**src/rtl/present_cipher_core.sv**
```systemverilog
// Iterative PRESENT block cipher: one round per clock, on-the-fly key schedule,
// 80/128-bit keys, optional decryption via a forward key-preparation pass.
module present_cipher_core #(
    parameter int unsigned KEY_WIDTH = 80,
    parameter int unsigned ROUNDS    = 31,
    parameter bit          DEC_EN    = 1'b1
) (
    input  logic                 Clk_ik,
    input  logic                 Reset_irn,
    input  logic                 Start_i,
    input  logic                 Decrypt_i,
    input  logic [63:0]          Data_ib,
    input  logic [KEY_WIDTH-1:0] Key_ib,
    output logic                 Ready_o,
    output logic                 Done_o,
    output logic [63:0]          Data_ob
);

    if (KEY_WIDTH != 80 && KEY_WIDTH != 128) begin : gBadKeyWidth
        $error("present_cipher_core: KEY_WIDTH must be 80 or 128");
    end
    if (ROUNDS < 1 || ROUNDS > 31) begin : gBadRounds
        $error("present_cipher_core: ROUNDS must be in 1..31");
    end

    function automatic logic [3:0] sbox(input logic [3:0] x);
        logic [3:0] y;
        case (x)
            4'h0: y = 4'hC;  4'h1: y = 4'h5;  4'h2: y = 4'h6;  4'h3: y = 4'hB;
            4'h4: y = 4'h9;  4'h5: y = 4'h0;  4'h6: y = 4'hA;  4'h7: y = 4'hD;
            4'h8: y = 4'h3;  4'h9: y = 4'hE;  4'hA: y = 4'hF;  4'hB: y = 4'h8;
            4'hC: y = 4'h4;  4'hD: y = 4'h7;  4'hE: y = 4'h1;  4'hF: y = 4'h2;
        endcase
        return y;
    endfunction

    function automatic logic [3:0] sboxInv(input logic [3:0] x);
        logic [3:0] y;
        case (x)
            4'h0: y = 4'h5;  4'h1: y = 4'hE;  4'h2: y = 4'hF;  4'h3: y = 4'h8;
            4'h4: y = 4'hC;  4'h5: y = 4'h1;  4'h6: y = 4'h2;  4'h7: y = 4'hD;
            4'h8: y = 4'hB;  4'h9: y = 4'h4;  4'hA: y = 4'h6;  4'hB: y = 4'h3;
            4'hC: y = 4'h0;  4'hD: y = 4'h7;  4'hE: y = 4'h9;  4'hF: y = 4'hA;
        endcase
        return y;
    endfunction

    function automatic logic [63:0] sLayer(input logic [63:0] x);
        logic [63:0] y;
        for (int i = 0; i < 16; i++) y[4*i +: 4] = sbox(x[4*i +: 4]);
        return y;
    endfunction

    function automatic logic [63:0] sLayerInv(input logic [63:0] x);
        logic [63:0] y;
        for (int i = 0; i < 16; i++) y[4*i +: 4] = sboxInv(x[4*i +: 4]);
        return y;
    endfunction

    // Bit j of nibble i moves to position 16*j+i.
    function automatic logic [63:0] pLayer(input logic [63:0] x);
        logic [63:0] y;
        for (int i = 0; i < 16; i++)
            for (int j = 0; j < 4; j++) y[16*j+i] = x[4*i+j];
        return y;
    endfunction

    function automatic logic [63:0] pLayerInv(input logic [63:0] x);
        logic [63:0] y;
        for (int i = 0; i < 16; i++)
            for (int j = 0; j < 4; j++) y[4*i+j] = x[16*j+i];
        return y;
    endfunction

    typedef enum logic [2:0] {StIdle, StEnc, StKprep, StDec, StDone} fsmState_t;

    fsmState_t            stateQ, stateD;
    logic [63:0]          dataQ, outQ;
    logic [KEY_WIDTH-1:0] keyQ, keyRot, keyFwd, keyXor, keyBwd;
    logic [4:0]           rcQ;
    logic                 doneQ;
    logic                 decSel, lastRound, roundsDone;
    logic [63:0]          rkCur, rkFwd, rkBwd;

    assign decSel     = DEC_EN && Decrypt_i;
    assign lastRound  = (rcQ == 5'(ROUNDS));
    assign roundsDone = (rcQ == 5'd0);

    // Forward schedule U(key, rc) and its inverse Uinv(key, rc).
    assign keyRot = {keyQ[KEY_WIDTH-62:0], keyQ[KEY_WIDTH-1:KEY_WIDTH-61]};
    if (KEY_WIDTH == 128) begin : gKey128
        always_comb begin
            keyFwd            = keyRot;
            keyFwd[127:124]   = sbox(keyRot[127:124]);
            keyFwd[123:120]   = sbox(keyRot[123:120]);
            keyFwd[66:62]     = keyRot[66:62] ^ rcQ;
            keyXor            = keyQ;
            keyXor[127:124]   = sboxInv(keyQ[127:124]);
            keyXor[123:120]   = sboxInv(keyQ[123:120]);
            keyXor[66:62]     = keyQ[66:62] ^ rcQ;
        end
    end else begin : gKey80
        always_comb begin
            keyFwd            = keyRot;
            keyFwd[79:76]     = sbox(keyRot[79:76]);
            keyFwd[19:15]     = keyRot[19:15] ^ rcQ;
            keyXor            = keyQ;
            keyXor[79:76]     = sboxInv(keyQ[79:76]);
            keyXor[19:15]     = keyQ[19:15] ^ rcQ;
        end
    end
    assign keyBwd = {keyXor[60:0], keyXor[KEY_WIDTH-1:61]};

    assign rkCur = keyQ[KEY_WIDTH-1 -: 64];
    assign rkFwd = keyFwd[KEY_WIDTH-1 -: 64];
    assign rkBwd = keyBwd[KEY_WIDTH-1 -: 64];

    always_ff @(posedge Clk_ik or negedge Reset_irn) begin
        if (!Reset_irn) stateQ <= StIdle;
        else            stateQ <= stateD;
    end

    always_comb begin
        stateD = stateQ;
        unique case (stateQ)
            StIdle, StDone: if (Start_i) stateD = decSel ? StKprep : StEnc;
            StEnc, StDec:   if (roundsDone) stateD = StDone;
            StKprep:        if (lastRound) stateD = StDec;
            default:        stateD = StIdle;
        endcase
    end

    always_comb begin
        Ready_o = (stateQ == StIdle) || (stateQ == StDone);
        Done_o  = doneQ;
        Data_ob = outQ;
    end

    // rc==0 inside ENC/DEC marks the extra output cycle after the last round.
    always_ff @(posedge Clk_ik or negedge Reset_irn) begin
        if (!Reset_irn) begin
            dataQ <= '0;
            keyQ  <= '0;
            rcQ   <= '0;
            outQ  <= '0;
            doneQ <= 1'b0;
        end else begin
            doneQ <= 1'b0;
            unique case (stateQ)
                StIdle, StDone: begin
                    if (Start_i) begin
                        dataQ <= Data_ib;
                        keyQ  <= Key_ib;
                        rcQ   <= 5'd1;
                    end
                end
                StEnc: begin
                    if (roundsDone) begin
                        outQ  <= dataQ ^ rkCur;
                        doneQ <= 1'b1;
                    end else begin
                        dataQ <= pLayer(sLayer(dataQ ^ rkCur));
                        keyQ  <= keyFwd;
                        rcQ   <= lastRound ? 5'd0 : rcQ + 5'd1;
                    end
                end
                StKprep: begin
                    keyQ <= keyFwd;
                    if (lastRound) dataQ <= dataQ ^ rkFwd;
                    else           rcQ   <= rcQ + 5'd1;
                end
                StDec: begin
                    if (roundsDone) begin
                        outQ  <= dataQ;
                        doneQ <= 1'b1;
                    end else begin
                        dataQ <= sLayerInv(pLayerInv(dataQ)) ^ rkBwd;
                        keyQ  <= keyBwd;
                        rcQ   <= rcQ - 5'd1;
                    end
                end
                default: ;
            endcase
        end
    end

endmodule

```
**config.mk**
```make
export PLATFORM = ihp-sg13g2
export DESIGN_NAME = present_cipher_core
export DESIGN_NICKNAME = d
export VERILOG_FILES = /design/src/rtl/present_cipher_core.sv
export SDC_FILE = /design/constraint.sdc
export NUM_CORES = 1
export LEC_CHECK = 0
export ABC_AREA = 1
export BUFFER_PORTS_ARGS = -buffer_cell sg13g2_buf_4
export CORE_MARGIN = 20
export CORE_UTILIZATION = 60
export DETAILED_ROUTE_END_ITERATION = 12
export PLACE_DENSITY = 0.92
export SETUP_SLACK_MARGIN = 0.02
export SLEW_MARGIN = 10
export SYNTH_ARGS = -nofsm -noshare
export SYNTH_HDL_FRONTEND = slang
export SYNTH_SLANG_ARGS = --single-unit
```
**constraint.sdc**
```tcl
create_clock -name Clk_ik -period 2.99 [get_ports Clk_ik]
set_input_delay 0.598 -clock Clk_ik [delete_from_list [all_inputs] [get_ports Clk_ik]]
set_output_delay 0.598 -clock Clk_ik [all_outputs]
set_load 0.1 [all_outputs]
```
# Word level (Yosys, flattened, before mapping)
# Memory sizes are Yosys's and may differ from the RTL's.
# Cells that the tools add are included.
# word_totals
ff_bits	217
rom_bits	2176
out_inout_bits	66
n_memories	34
# mem_list
memory	words	word_bits	read_ports	rd_clocked_by_memory_dff	wr	line_no	text
(name not given)	16	4	1	0	0	28	case (x)
(name not given)	16	4	1	0	0	28	
(name not given)	16	4	1	0	0	28	
(name not given)	16	4	1	0	0	28	
(name not given)	16	4	1	0	0	28	
(name not given)	16	4	1	0	0	28	
28 more memories	--	--	--	--	--	--	
# op_classes
n_addsub	2
n_eq_ne	13
muxes	57
bitwise_logic	5
n_reduce_logical	12
# ops
op	count
$mux W64	6
$pmux W80 S4	1
$pmux W64 S4	1
$mux W80	3
$xor A64 B64 Y64	3
$mux W4	32
$pmux W64 S2	1
$mux W5	5
$pmux W5 S4	1
$ne A2 B2 Y1 const B	7
$reduce_and A5 Y1	2
$xor A5 B5 Y5	2
$mux W3	3
$pmux W3 S3	1
$eq A3 B2 Y1 const B	2
$reduce_and A3 Y1	2
$add A5 B1 Y5 const B	1
$eq A5 B5 Y1 const B	1
$logic_not A5 Y1	1
$sub A5 B1 Y5 const B	1
$reduce_and A4 Y1	1
$reduce_bool A4 Y1	1
$reduce_or A2 Y1	2
$eq A3 B1 Y1 const B	1
7 further kinds	8

# Depth between registers and ports, before layout
# Gate-level depths: netlist (run 1).
# depth
depth_word	6
depth_mapped	12
depth_no_buf	10

# Worst setup path before layout (run 1)
# OpenSTA, ideal clock, no wires.
# synth_path
kind	input-to-reg
startpoint	in Start_i
endpoint	reg dataQ[63]
setup_time_ns	0.118
arrival_time_ns	1.307
required_time_ns	2.872
setup_slack_ns	1.565
cell_stages	10
n_path_buf	3
path_cell_list	inv_1 > o21ai_1 > nand2_2 > buf_8 > nor2b_2 > buf_8 > buf_16 > nand2_1 > nor3_2 > nor2_1
# synth_via
elab_chain_cells	2
# synth_rtl
item	line_no	text
start, declared	10	input logic Start_i,
$ne A2 B2 Y1 (no line)	--	
$reduce_and A5 Y1 (no line)	--	
end signal, assigned	152	dataQ <= Data_ib;
end signal, assigned	162	dataQ <= pLayer(sLayer(dataQ ^ rkCur));
end signal, assigned	169	if (lastRound) dataQ <= dataQ ^ rkFwd;
end, declared	78	logic [63:0] dataQ, outQ;
# Every way passes these cells.
# A chain may end at the register's enable or synchronous reset.

# Worst setup path after layout (run 1)
# layout_path
startpoint	reg stateQ[0]
endpoint	reg keyQ[58]
# layout_via
elab_chain_cells	4
word_cells_on_any_way	12
# layout_rtl
item	line_no	text
start, declared	77	fsmState_t stateQ, stateD;
start signal, assigned	119	if (!Reset_irn) stateQ <= StIdle;
start signal, assigned	120	else stateQ <= stateD;
$eq A3 B3 Y1 / $logic_not A3 Y1 (equally long branches)	149	unique case (stateQ)
$reduce_or A2 Y1	149	
$reduce_bool A4 Y1 (no line) / $ne A2 B2 Y1 (equally long branches)	--	
$reduce_and A4 Y1 (no line)	--	
end signal, assigned	153	keyQ <= Key_ib;
end signal, assigned	163	keyQ <= keyFwd;
end signal, assigned	168	keyQ <= keyFwd;
end, declared	79	logic [KEY_WIDTH-1:0] keyQ, keyRot, keyFwd, keyXor, keyBwd;
# Parallel ways exist; a longest one is shown, timed or not.

==> results of run 1 <==
==> sequential cells by signal (all words and copies together) (netlist names) <==
name,cells
keyQ,80
Data_ob,64
dataQ,64
rcQ,5
stateQ,3
Done_o,1
==> cells in the mapped netlist <==
library cell / n / share of area
nor2_1: 261 / 0.057
buf_16: 4 / 0.0055
nand3_1: 124 / 0.034
nand2_2: 8 / 0.0026
a21oi_1: 152 / 0.041
nor2_2: 21 / 0.0069
a21o_1: 11 / 0.0042
mux2_1: 8 / 0.0044
nand2_1: 601 / 0.13
nand2b_1: 34 / 0.0093
inv_4: 1 / 0.00033
a221oi_1: 10 / 0.0044
buf_2: 127 / 0.035
buf_8: 25 / 0.018
nand4_1: 16 / 0.0052
o21ai_1: 343 / 0.093
xor2_1: 108 / 0.047
nand3b_1: 4 / 0.0015
inv_1: 184 / 0.030
nor3_1: 7 / 0.0019
xnor2_1: 130 / 0.057
nor2b_1: 28 / 0.0076
and2_1: 3 / 0.00082
a22oi_1: 129 / 0.042
dfrbpq_1: 217 / 0.32
buf_4: 32 / 0.014
buf_1: 91 / 0.020
nor3_2: 9 / 0.0044
inv_2: 9 / 0.0020
nor2b_2: 3 / 0.0011
==> cell families after synthesis <==
| group | after synthesis | synth area share |
|---|---|---|
| AO/OA/AOI/OAI | 645 | 0.1855 |
| XOR/XNOR | 238 | 0.1038 |
| flip-flops | 217 | 0.3193 |
| AND/OR/NAND/NOR | 1119 | 0.2631 |
| buffers and inverters | 473 | 0.1239 |
| multiplexers | 8 | 0.004360 |
==> layout make-up <==
cell class                 count  share of cell area
sequential                   217              0.2913
multi-input combinational   2010              0.5081
inverter                     194             0.02954
clock buffer                  34             0.03928
timing repair buffer         447              0.1316
clock inverter                 1           0.0001492
==> placed cells by master (no fill, tap or decap), types with 7 or more instances in the layout <==
| master | synthesis | layout |
|---|---|---|
| nand2_1 | 601 | 601 |
| o21ai_1 | 343 | 343 |
| nor2_1 | 261 | 261 |
| buf_1 | 91 | 228 |
| dfrbpq_1 | 217 | 217 |
| buf_4 | 32 | 213 |
| inv_1 | 184 | 185 |
| a21oi_1 | 152 | 152 |
| xnor2_1 | 130 | 130 |
| a22oi_1 | 129 | 129 |
| nand3_1 | 124 | 124 |
| xor2_1 | 108 | 108 |
| nand2b_1 | 34 | 34 |
| buf_16 | 4 | 29 |
| nor2b_1 | 28 | 28 |
| nor2_2 | 21 | 21 |
| nand4_1 | 16 | 16 |
| a21o_1 | 11 | 11 |
| a221oi_1 | 10 | 10 |
| nor3_2 | 9 | 9 |
| inv_2 | 9 | 9 |
| nand2_2 | 8 | 8 |
| mux2_1 | 8 | 8 |
| nor3_1 | 7 | 7 |
==> routing by layer <==
metal / track usage / up-vias
Metal5: 0.005939 / -
Metal4: 0.03251 / 154
Metal3: 0.2743 / 1949
Metal2: 0.3700 / 9222
Metal1: - / 9311
==> metrics by stage <==
| step | utilization | setup WS [ps] |
|---|---|---|
| after CTS | 0.6728 | 1021 |
| after detailed placement | 0.6463 | 933.7 |
| after global routing | 0.6728 | 836.2 |
| final | 0.6728 | 957.3 |
| after floorplan | - | 1565 |
| after global placement | 0.6463 | 1016 |
==> worst max-delay path, delay by kind of cell (launching register included) <==
family | cells | cell delay [ps]
compound gates | 3 | 230
buf+inv | 7 | 1180
flops | 1 | 180
simple gates | 3 | 300
==> worst min path at each step <==
stage                              to  cells past startpoint
final                     Data_ob[20]                      2
after global routing      Data_ob[14]                      2
after CTS                 Data_ob[20]                      2
after detailed placement  Data_ob[20]                      2
after global placement    Data_ob[24]                      2
after floorplan             stateQ[1]                      2
==> impl_metrics.env, run 1 <==
export IMPL_outcome="finished clean"
export IMPL_num_rows=61
export IMPL_area_sequential_mm2=0.01063
export IMPL_post_synthesis_net_count=2848
export IMPL_globalRoute_totalOverflow=0
export IMPL_routedWlPerCell_um=34.69
export IMPL_synthesis_area_per_instance_um2=12.33
export IMPL_hold_slack_ps=288.3
export IMPL_groute_usage_overall=0.1676
export IMPL_top_signal_layer_used="Metal5"
export IMPL_globalplace_congestion=0.6622
export IMPL_grt_antenna_before_repair=0
export IMPL_fin_cells=2903
export IMPL_syn_to_final_growth_pct=9.585
export IMPL_design_area_mm2=0.03649
export IMPL_cts_clk_slew_worst_paths_ps=30
export IMPL_die_width_um=275.6
export IMPL_critPathKind="reg2reg"
export IMPL_synth_cell_types=30
export IMPL_worst_r2r_path_depth=13
export IMPL_worst_hold_path_type="reg2reg"
export IMPL_antenna_cells=0
export IMPL_cts_max_level=2
export IMPL_post_route_min_period_ps=2033
export IMPL_max_freq_ghz=0.4919
export IMPL_metal4_wirelength_um=14570
export IMPL_drt_iter0_drc=2399
export IMPL_layout_filler_cells=2691
export IMPL_max_stage_delay_ps=200
export IMPL_sum_of_negative_setup_slack_ps=0
export IMPL_number_of_global_route_vias_before_repair=18593
export IMPL_worstPathRequired_ps=3170
export IMPL_post_synth_instance_area_mm2=0.03330
export IMPL_io_buffers=213
export IMPL_clock_path_buffers=3
export IMPL_post_route_drc_count=0
export IMPL_cts_buffers=33
export IMPL_cp_slowest_cell="buf_1"
export IMPL_tritoncts_num_sinks=217
export IMPL_drt_pass1_iterations=5
export IMPL_maximum_number_of_pins_on_one_net_before_global_route_repair=9
export IMPL_slew_of_the_pin_with_the_lowest_slew_margin_ps=455.1
export IMPL_final_min_period_over_clock_period=0.6798
export IMPL_postSynthRegisterBits=217
export IMPL_fanout_violations=0
export IMPL_routedLengthmetal2_um=38940
export IMPL_crit_path_cell_trace="inv_1 > nand2_2 > nand2_1 > buf_1 > buf_1 > buf_1 > buf_1 > buf_1 > buf_1 > a22oi_1 > o21ai_1 > nand2_1 > o21ai_1"
export IMPL_wire_length_reported_by_the_detailed_router_um=100700
export IMPL_finalSetupViolCount=0
export IMPL_detailedPlacementHpwl_um=83140
export IMPL_initial_core_util=0.6140
export IMPL_postRouteAntennaNets=0
export IMPL_ys_seq_area_frac=0.3193
export IMPL_postCtsSetupBuffers=0
export IMPL_rsz0062_at_grt="false"
export IMPL_timing_reg2reg_setup_slack_ps=960
export IMPL_worstSkewPairLatency_ps=320
export IMPL_synth_cells=2700
export IMPL_worstHoldStart="Data_ob[20]"
export IMPL_numPlacedInstances=2868
export IMPL_timing_critical_path_fanout_max=8
export IMPL_worst_setup_path_startpoint="stateQ[0]"
export IMPL_timing_final_hold_violations=0
export IMPL_timing_final_max_slew_violations=0
export IMPL_floorplan_die_height_um=275.6
export IMPL_drv_cap=0
export IMPL_post_dp_cell_area_mm2=0.03505
export IMPL_num_vias=20636
export IMPL_crit_path_end_kind="register"
export IMPL_r2r_end="keyQ[58]"
export IMPL_die_area_mm2=0.07594
export IMPL_avgViaCountPerCell=7.109
export IMPL_grt_first_pass_wirelength_um=144900
export IMPL_core_area_mm2=0.05423
export IMPL_multi_input_gate_area_mm2=0.01854
export IMPL_post_cts_resized=0
export IMPL_dr_wl_metal3_um=45310
export IMPL_cts_root_buffer="buf_8"
export IMPL_cp_data_arrival_time_ps=2220
export IMPL_worst_slew_margin_rel=0.8185
export IMPL_drive_gt1_frac=0.1047
export IMPL_yosys_warnings=1
export IMPL_tap_cells=0
export IMPL_clock_skew_final_ps=10.07
export IMPL_worstSetupEndpoint="keyQ[58]"
export IMPL_top_level_pins=214
export IMPL_cp_start_kind="register"
export IMPL_clock_tree_from_tritoncts="done"
export IMPL_fin_nets=3051
export IMPL_cts_hold_buffers_added=0
export IMPL_cell_occurring_most_often_along_the_worst_timing_path="buf_1"
export IMPL_timing_rr_start="stateQ[0]"
Power of run 1 is left out: the tool's default activity adds up to more than one toggle a clock period on the data nets, which glitch-free logic cannot reach.
==> run 2: changes to the inputs <==
--- a/config.mk
+++ b/config.mk
@@ -8,9 +8,9 @@
 export ABC_AREA = 1
 export BUFFER_PORTS_ARGS = -buffer_cell sg13g2_buf_4
 export CORE_MARGIN = 20
-export CORE_UTILIZATION = 60
+export CORE_UTILIZATION = 55
 export DETAILED_ROUTE_END_ITERATION = 12
-export PLACE_DENSITY = 0.92
+export PLACE_DENSITY = 0.89
 export SETUP_SLACK_MARGIN = 0.02
 export SLEW_MARGIN = 10
 export SYNTH_ARGS = -nofsm -noshare
==> constraint.sdc (replaced) <==
create_clock -name Clk_ik -period 1.8 [get_ports Clk_ik]
set_input_delay 0.36 -clock Clk_ik [delete_from_list [all_inputs] [get_ports Clk_ik]]
set_output_delay 0.36 -clock Clk_ik [all_outputs]
set_load 0.1 [all_outputs]
==> impl_metrics.env, run 2 (synthesized netlist as in run 1, its figures left out) <==
export IMPL_routedWlPerCell_um=35.47
export IMPL_avgViaCountPerCell=7.103
export IMPL_gr_usage_metal4=0.04189
export IMPL_cts_clk_slew_worst_paths_ps=30
export IMPL_detailedPlacementHpwl_um=87510
export IMPL_antenna_cells=0
export IMPL_largest_register_ff_count=80
export IMPL_grt_first_pass_wirelength_um=149800
export IMPL_timing_final_max_slew_violations=0
export IMPL_postCtsSetupBuffers=0
export IMPL_die_width_um=286.0
export IMPL_use_metal2=0.3533
export IMPL_r2r_end="dataQ[22]"
export IMPL_grt_util_metal3=0.2705
export IMPL_postRouteAntennaNets=0
export IMPL_timing_rr_start="rcQ[1]"
export IMPL_num_rows=64
export IMPL_timing_reg2reg_setup_slack_ps=100
export IMPL_drive_gt1_frac=0.1153
export IMPL_drt_pass1_iterations=5
export IMPL_top_register="keyQ"
export IMPL_clock_path_buffers=3
export IMPL_cp_data_arrival_time_ps=1900
export IMPL_post_route_drc_count=0
export IMPL_worst_slew_margin_rel=0.8188
export IMPL_cp_start_kind="register"
export IMPL_post_route_min_period_ps=1702
export IMPL_die_area_mm2=0.08182
export IMPL_timing_critical_path_fanout_max=8
export IMPL_slew_of_the_pin_with_the_lowest_slew_margin_ps=454.4
export IMPL_core_area_mm2=0.05945
export IMPL_maximum_number_of_pins_on_one_net_before_global_route_repair=9
export IMPL_io_buffers=213
export IMPL_clock_tree_from_tritoncts="done"
export IMPL_globalplace_congestion=0.6600
export IMPL_worst_hold_path_type="in2async"
export IMPL_top_level_pins=214
export IMPL_tritoncts_num_sinks=217
export IMPL_floorplan_die_height_um=286.0
export IMPL_cts_max_level=2
export IMPL_final_min_period_over_clock_period=0.9455
export IMPL_critPathKind="reg2reg"
export IMPL_drv_cap=0
export IMPL_number_of_global_route_vias_before_repair=18945
export IMPL_initial_core_util=0.5600
export IMPL_cts_buffers=33
export IMPL_tap_cells=0
export IMPL_crit_path_end_kind="register"
export IMPL_fin_nets=3123
export IMPL_layout_cells_most_common_list="nand2_1, o21ai_1, buf_1"
export IMPL_wire_length_reported_by_the_detailed_router_um=105500
export IMPL_worstSetupEndpoint="dataQ[22]"
export IMPL_mostFrequentLayoutCell="nand2_1"
export IMPL_grt_busiest_layer="Metal2"
export IMPL_worstPathRequired_ps=2000
export IMPL_globalRoute_totalOverflow=0
export IMPL_rsz0062_at_grt="false"
export IMPL_max_freq_ghz=0.5876
export IMPL_clock_skew_final_ps=13.95
export IMPL_groute_usage_overall=0.1644
export IMPL_sum_of_negative_setup_slack_ps=0
export IMPL_worst_r2r_path_depth=12
export IMPL_finalSetupViolCount=0
export IMPL_drt_iter0_drc=2441
export IMPL_outcome="finished clean"
export IMPL_worst_setup_path_startpoint="rcQ[1]"
export IMPL_num_vias=21130
export IMPL_grt_antenna_before_repair=0
export IMPL_syn_to_final_growth_pct=11.71
export IMPL_cts_root_buffer="buf_8"
export IMPL_timing_final_hold_violations=0
export IMPL_worstSkewPairLatency_ps=320
export IMPL_fanout_violations=0
[run 2: layer usage]
layer,routed length (um),part of all wire
Metal2,39250,0.37
Metal3,47470,0.45
Metal4,16420,0.16
Metal5,2381,0.023
[run 2: cell type report]
| class | instances | area (um^2) |
|---|---|---|
| fill | 3055 | 22260 |
| clock buffer | 34 | 1433 |
| inverter | 194 | 1078 |
| multi-input combinational | 2010 | 18540 |
| sequential | 217 | 10630 |
| clock inverter | 1 | 5.443 |
| timing repair buffer | 519 | 5503 |
[run 2: metrics by stage]
step | hold WS, ps | area [um^2] | util | std cells | worst slack [ps]
2_1_floorplan | 309.1 | 33300 | - | 2700 | 612.5
3_3_place_gp | 283.6 | 35750 | 0.6013 | 2940 | 221.3
3_5_place_dp | 284.2 | 35750 | 0.6013 | 2940 | 183.6
4_1_cts | 267.9 | 37190 | 0.6255 | 2975 | 128.1
5_1_grt | 250.9 | 37190 | 0.6256 | 2975 | 21.63
6_report | 271.9 | 37190 | 0.6256 | 2975 | 98.09
[run 2: worst min path at each step]
stage | end | slack, ps | cells past startpoint
after floorplan | stateQ[1] | 310 | 2
after global placement | Data_ob[19] | 280 | 2
after detailed placement | Data_ob[54] | 280 | 2
after CTS | keyQ[55] | 270 | 1
after global routing | keyQ[55] | 250 | 1
final | keyQ[55] | 270 | 1
[run 2: critical path, cell delays in order, from the launching register on]
cell	delay, ps
dfrbpq_1	190
buf_1	150
nand2_2	120
nor2_2	80
nand3_1	160
nand2_2	80
nor2b_2	170
buf_8	120
buf_2	130
buf_1	200
nand2_1	90
nor2_1	70
nor2_1	40
[run 2: timing repair]
| action | CTS | global route |
|---|---|---|
| gates resized for setup | 0 | 3 |
| setup endpoints to repair | 0 | 12 |
| hold buffers | 0 | 0 |
Power of run 2 is left out for the same reason.
==> run 3: changes to the inputs <==
--- a/config.mk
+++ b/config.mk
@@ -7,10 +7,11 @@
 export LEC_CHECK = 0
 export ABC_AREA = 1
 export BUFFER_PORTS_ARGS = -buffer_cell sg13g2_buf_4
+export CAP_MARGIN = 20
 export CORE_MARGIN = 20
 export CORE_UTILIZATION = 55
 export DETAILED_ROUTE_END_ITERATION = 12
-export PLACE_DENSITY = 0.89
+export PLACE_DENSITY = 0.79
 export SETUP_SLACK_MARGIN = 0.02
 export SLEW_MARGIN = 10
 export SYNTH_ARGS = -nofsm -noshare
==> impl_metrics.env, run 3 (synthesized netlist as in run 1, its figures left out) <==
export IMPL_maximum_number_of_pins_on_one_net_before_global_route_repair=9
export IMPL_tritoncts_num_sinks=217
export IMPL_r2r_end="dataQ[4]"
export IMPL_tap_cells=0
export IMPL_clock_skew_final_ps=11.59
export IMPL_postRouteAntennaNets=0
export IMPL_fin_cells=2988
export IMPL_die_area_mm2=0.08182
export IMPL_sum_of_negative_setup_slack_ps=0
export IMPL_rsz0062_at_grt="false"
export IMPL_worstSkewPairLatency_ps=320
export IMPL_worstHoldStart="Data_ob[47]"
export IMPL_worstPathRequired_ps=1980
export IMPL_hold_slack_ps=289.1
export IMPL_worst_r2r_path_depth=10
export IMPL_layout_cells_most_common_list="nand2_1, o21ai_1, nor2_1, buf_1, buf_4"
export IMPL_hold_depth=2
export IMPL_grt_antenna_before_repair=0
export IMPL_cp_data_arrival_time_ps=1820
export IMPL_clock_path_buffers=3
export IMPL_max_freq_ghz=0.6103
export IMPL_top_register="keyQ"
export IMPL_timing_critical_path_fanout_max=6
export IMPL_mostFrequentLayoutCell="nand2_1"
export IMPL_die_width_um=286.0
export IMPL_syn_to_final_growth_pct=12.27
export IMPL_timing_reg2reg_setup_slack_ps=160
export IMPL_initial_core_util=0.5600
export IMPL_postCtsSetupBuffers=0
export IMPL_top_level_pins=214
export IMPL_crit_path_end_kind="register"
export IMPL_num_vias=20608
export IMPL_cts_clk_slew_worst_paths_ps=30
export IMPL_fanout_violations=0
export IMPL_timing_final_max_slew_violations=0
export IMPL_cts_hold_buffers_added=0
export IMPL_post_route_drc_count=0
export IMPL_numPlacedInstances=2953
export IMPL_outcome="finished clean"
export IMPL_cts_max_level=2
export IMPL_detailedPlacementHpwl_um=89220
export IMPL_critPathKind="reg2reg"
export IMPL_routedWlPerCell_um=35.62
export IMPL_floorplan_die_height_um=286.0
export IMPL_drive_gt1_frac=0.1191
export IMPL_drt_iter0_drc=2325
export IMPL_avgViaCountPerCell=6.897
export IMPL_crit_path_cell_trace="buf_1 > inv_2 > nor2_2 > nand3_1 > nand2_2 > nand3_1 > buf_2 > buf_1 > nor2_2 > a22oi_1"
export IMPL_core_area_mm2=0.05945
export IMPL_post_cts_resized=0
export IMPL_grt_first_pass_wirelength_um=150900
export IMPL_largest_register_ff_count=80
export IMPL_groute_usage_overall=0.1666
export IMPL_timing_final_hold_violations=0
export IMPL_cp_slowest_cell="nand3_1"
export IMPL_drt_pass1_iterations=5
export IMPL_globalRoute_totalOverflow=0
export IMPL_post_place_ws_ps=175.1
export IMPL_finalSetupViolCount=0
export IMPL_final_min_period_over_clock_period=0.9103
export IMPL_cts_buffers=33
export IMPL_cp_start_kind="register"
export IMPL_post_route_min_period_ps=1639
export IMPL_slew_of_the_pin_with_the_lowest_slew_margin_ps=512.8
export IMPL_fin_nets=3136
export IMPL_max_stage_delay_ps=250
export IMPL_drv_cap=0
export IMPL_globalplace_congestion=0.6311
export IMPL_timing_rr_start="rcQ[2]"
export IMPL_hold_path_endpoint="Data_ob[47]"
export IMPL_num_rows=64
export IMPL_wire_length_reported_by_the_detailed_router_um=106400
export IMPL_cts_root_buffer="buf_8"
export IMPL_postLayoutSetupSlackWorst_ps=161.4
export IMPL_clock_tree_from_tritoncts="done"
export IMPL_io_buffers=213
export IMPL_worst_hold_path_type="reg2reg"
export IMPL_number_of_global_route_vias_before_repair=18933
export IMPL_worst_slew_margin_rel=0.7955
export IMPL_antenna_cells=0
## run 3: worst max-delay path, delay by kind of cell, from the launching register on
family                 cells  cell delay, ps
AND/OR/NAND/NOR            5             650
flip-flops                 1             190
buffers and inverters      4             600
AO/OA/AOI/OAI              1              70
## run 3: how the worst max path moves through the flow
stage,start,to,slack [ps],depth (start not counted)
finish,rcQ[2],dataQ[4],160,10
global route,rcQ[1],Data_ob[41],20,7
CTS,rcQ[1],Data_ob[41],150,7
detailed placement,rcQ[1],Data_ob[41],180,7
global placement,Start_i,dataQ[41],250,10
floorplan,Start_i,dataQ[63],610,10
## run 3: area by class of cell
type                            count  area, um^2
Timing Repair Buffer              532        5694
Clock inverter                      1       5.443
Multi-Input combinational cell   2010       18540
Clock buffer                       34        1433
Inverter                          194        1078
Sequential cell                   217       10630
Fill cell                        3160       22070
## run 3: per-stage QoR
stage | cell area, um^2 | utilization
floorplan | 33300 | -
global placement | 35940 | 0.6045
detailed placement | 35940 | 0.6045
CTS | 37380 | 0.6287
global route | 37380 | 0.6287
finish | 37380 | 0.6287
## run 3: routing by layer
metal | track usage | vias up | wire length [um]
Metal1 | - | 9494 | -
Metal2 | 0.3635 | 9396 | 41590
Metal3 | 0.2881 | 1603 | 51120
Metal4 | 0.02031 | 115 | 12430
Metal5 | 0.002916 | - | 1275
Power of run 3 is left out for the same reason.
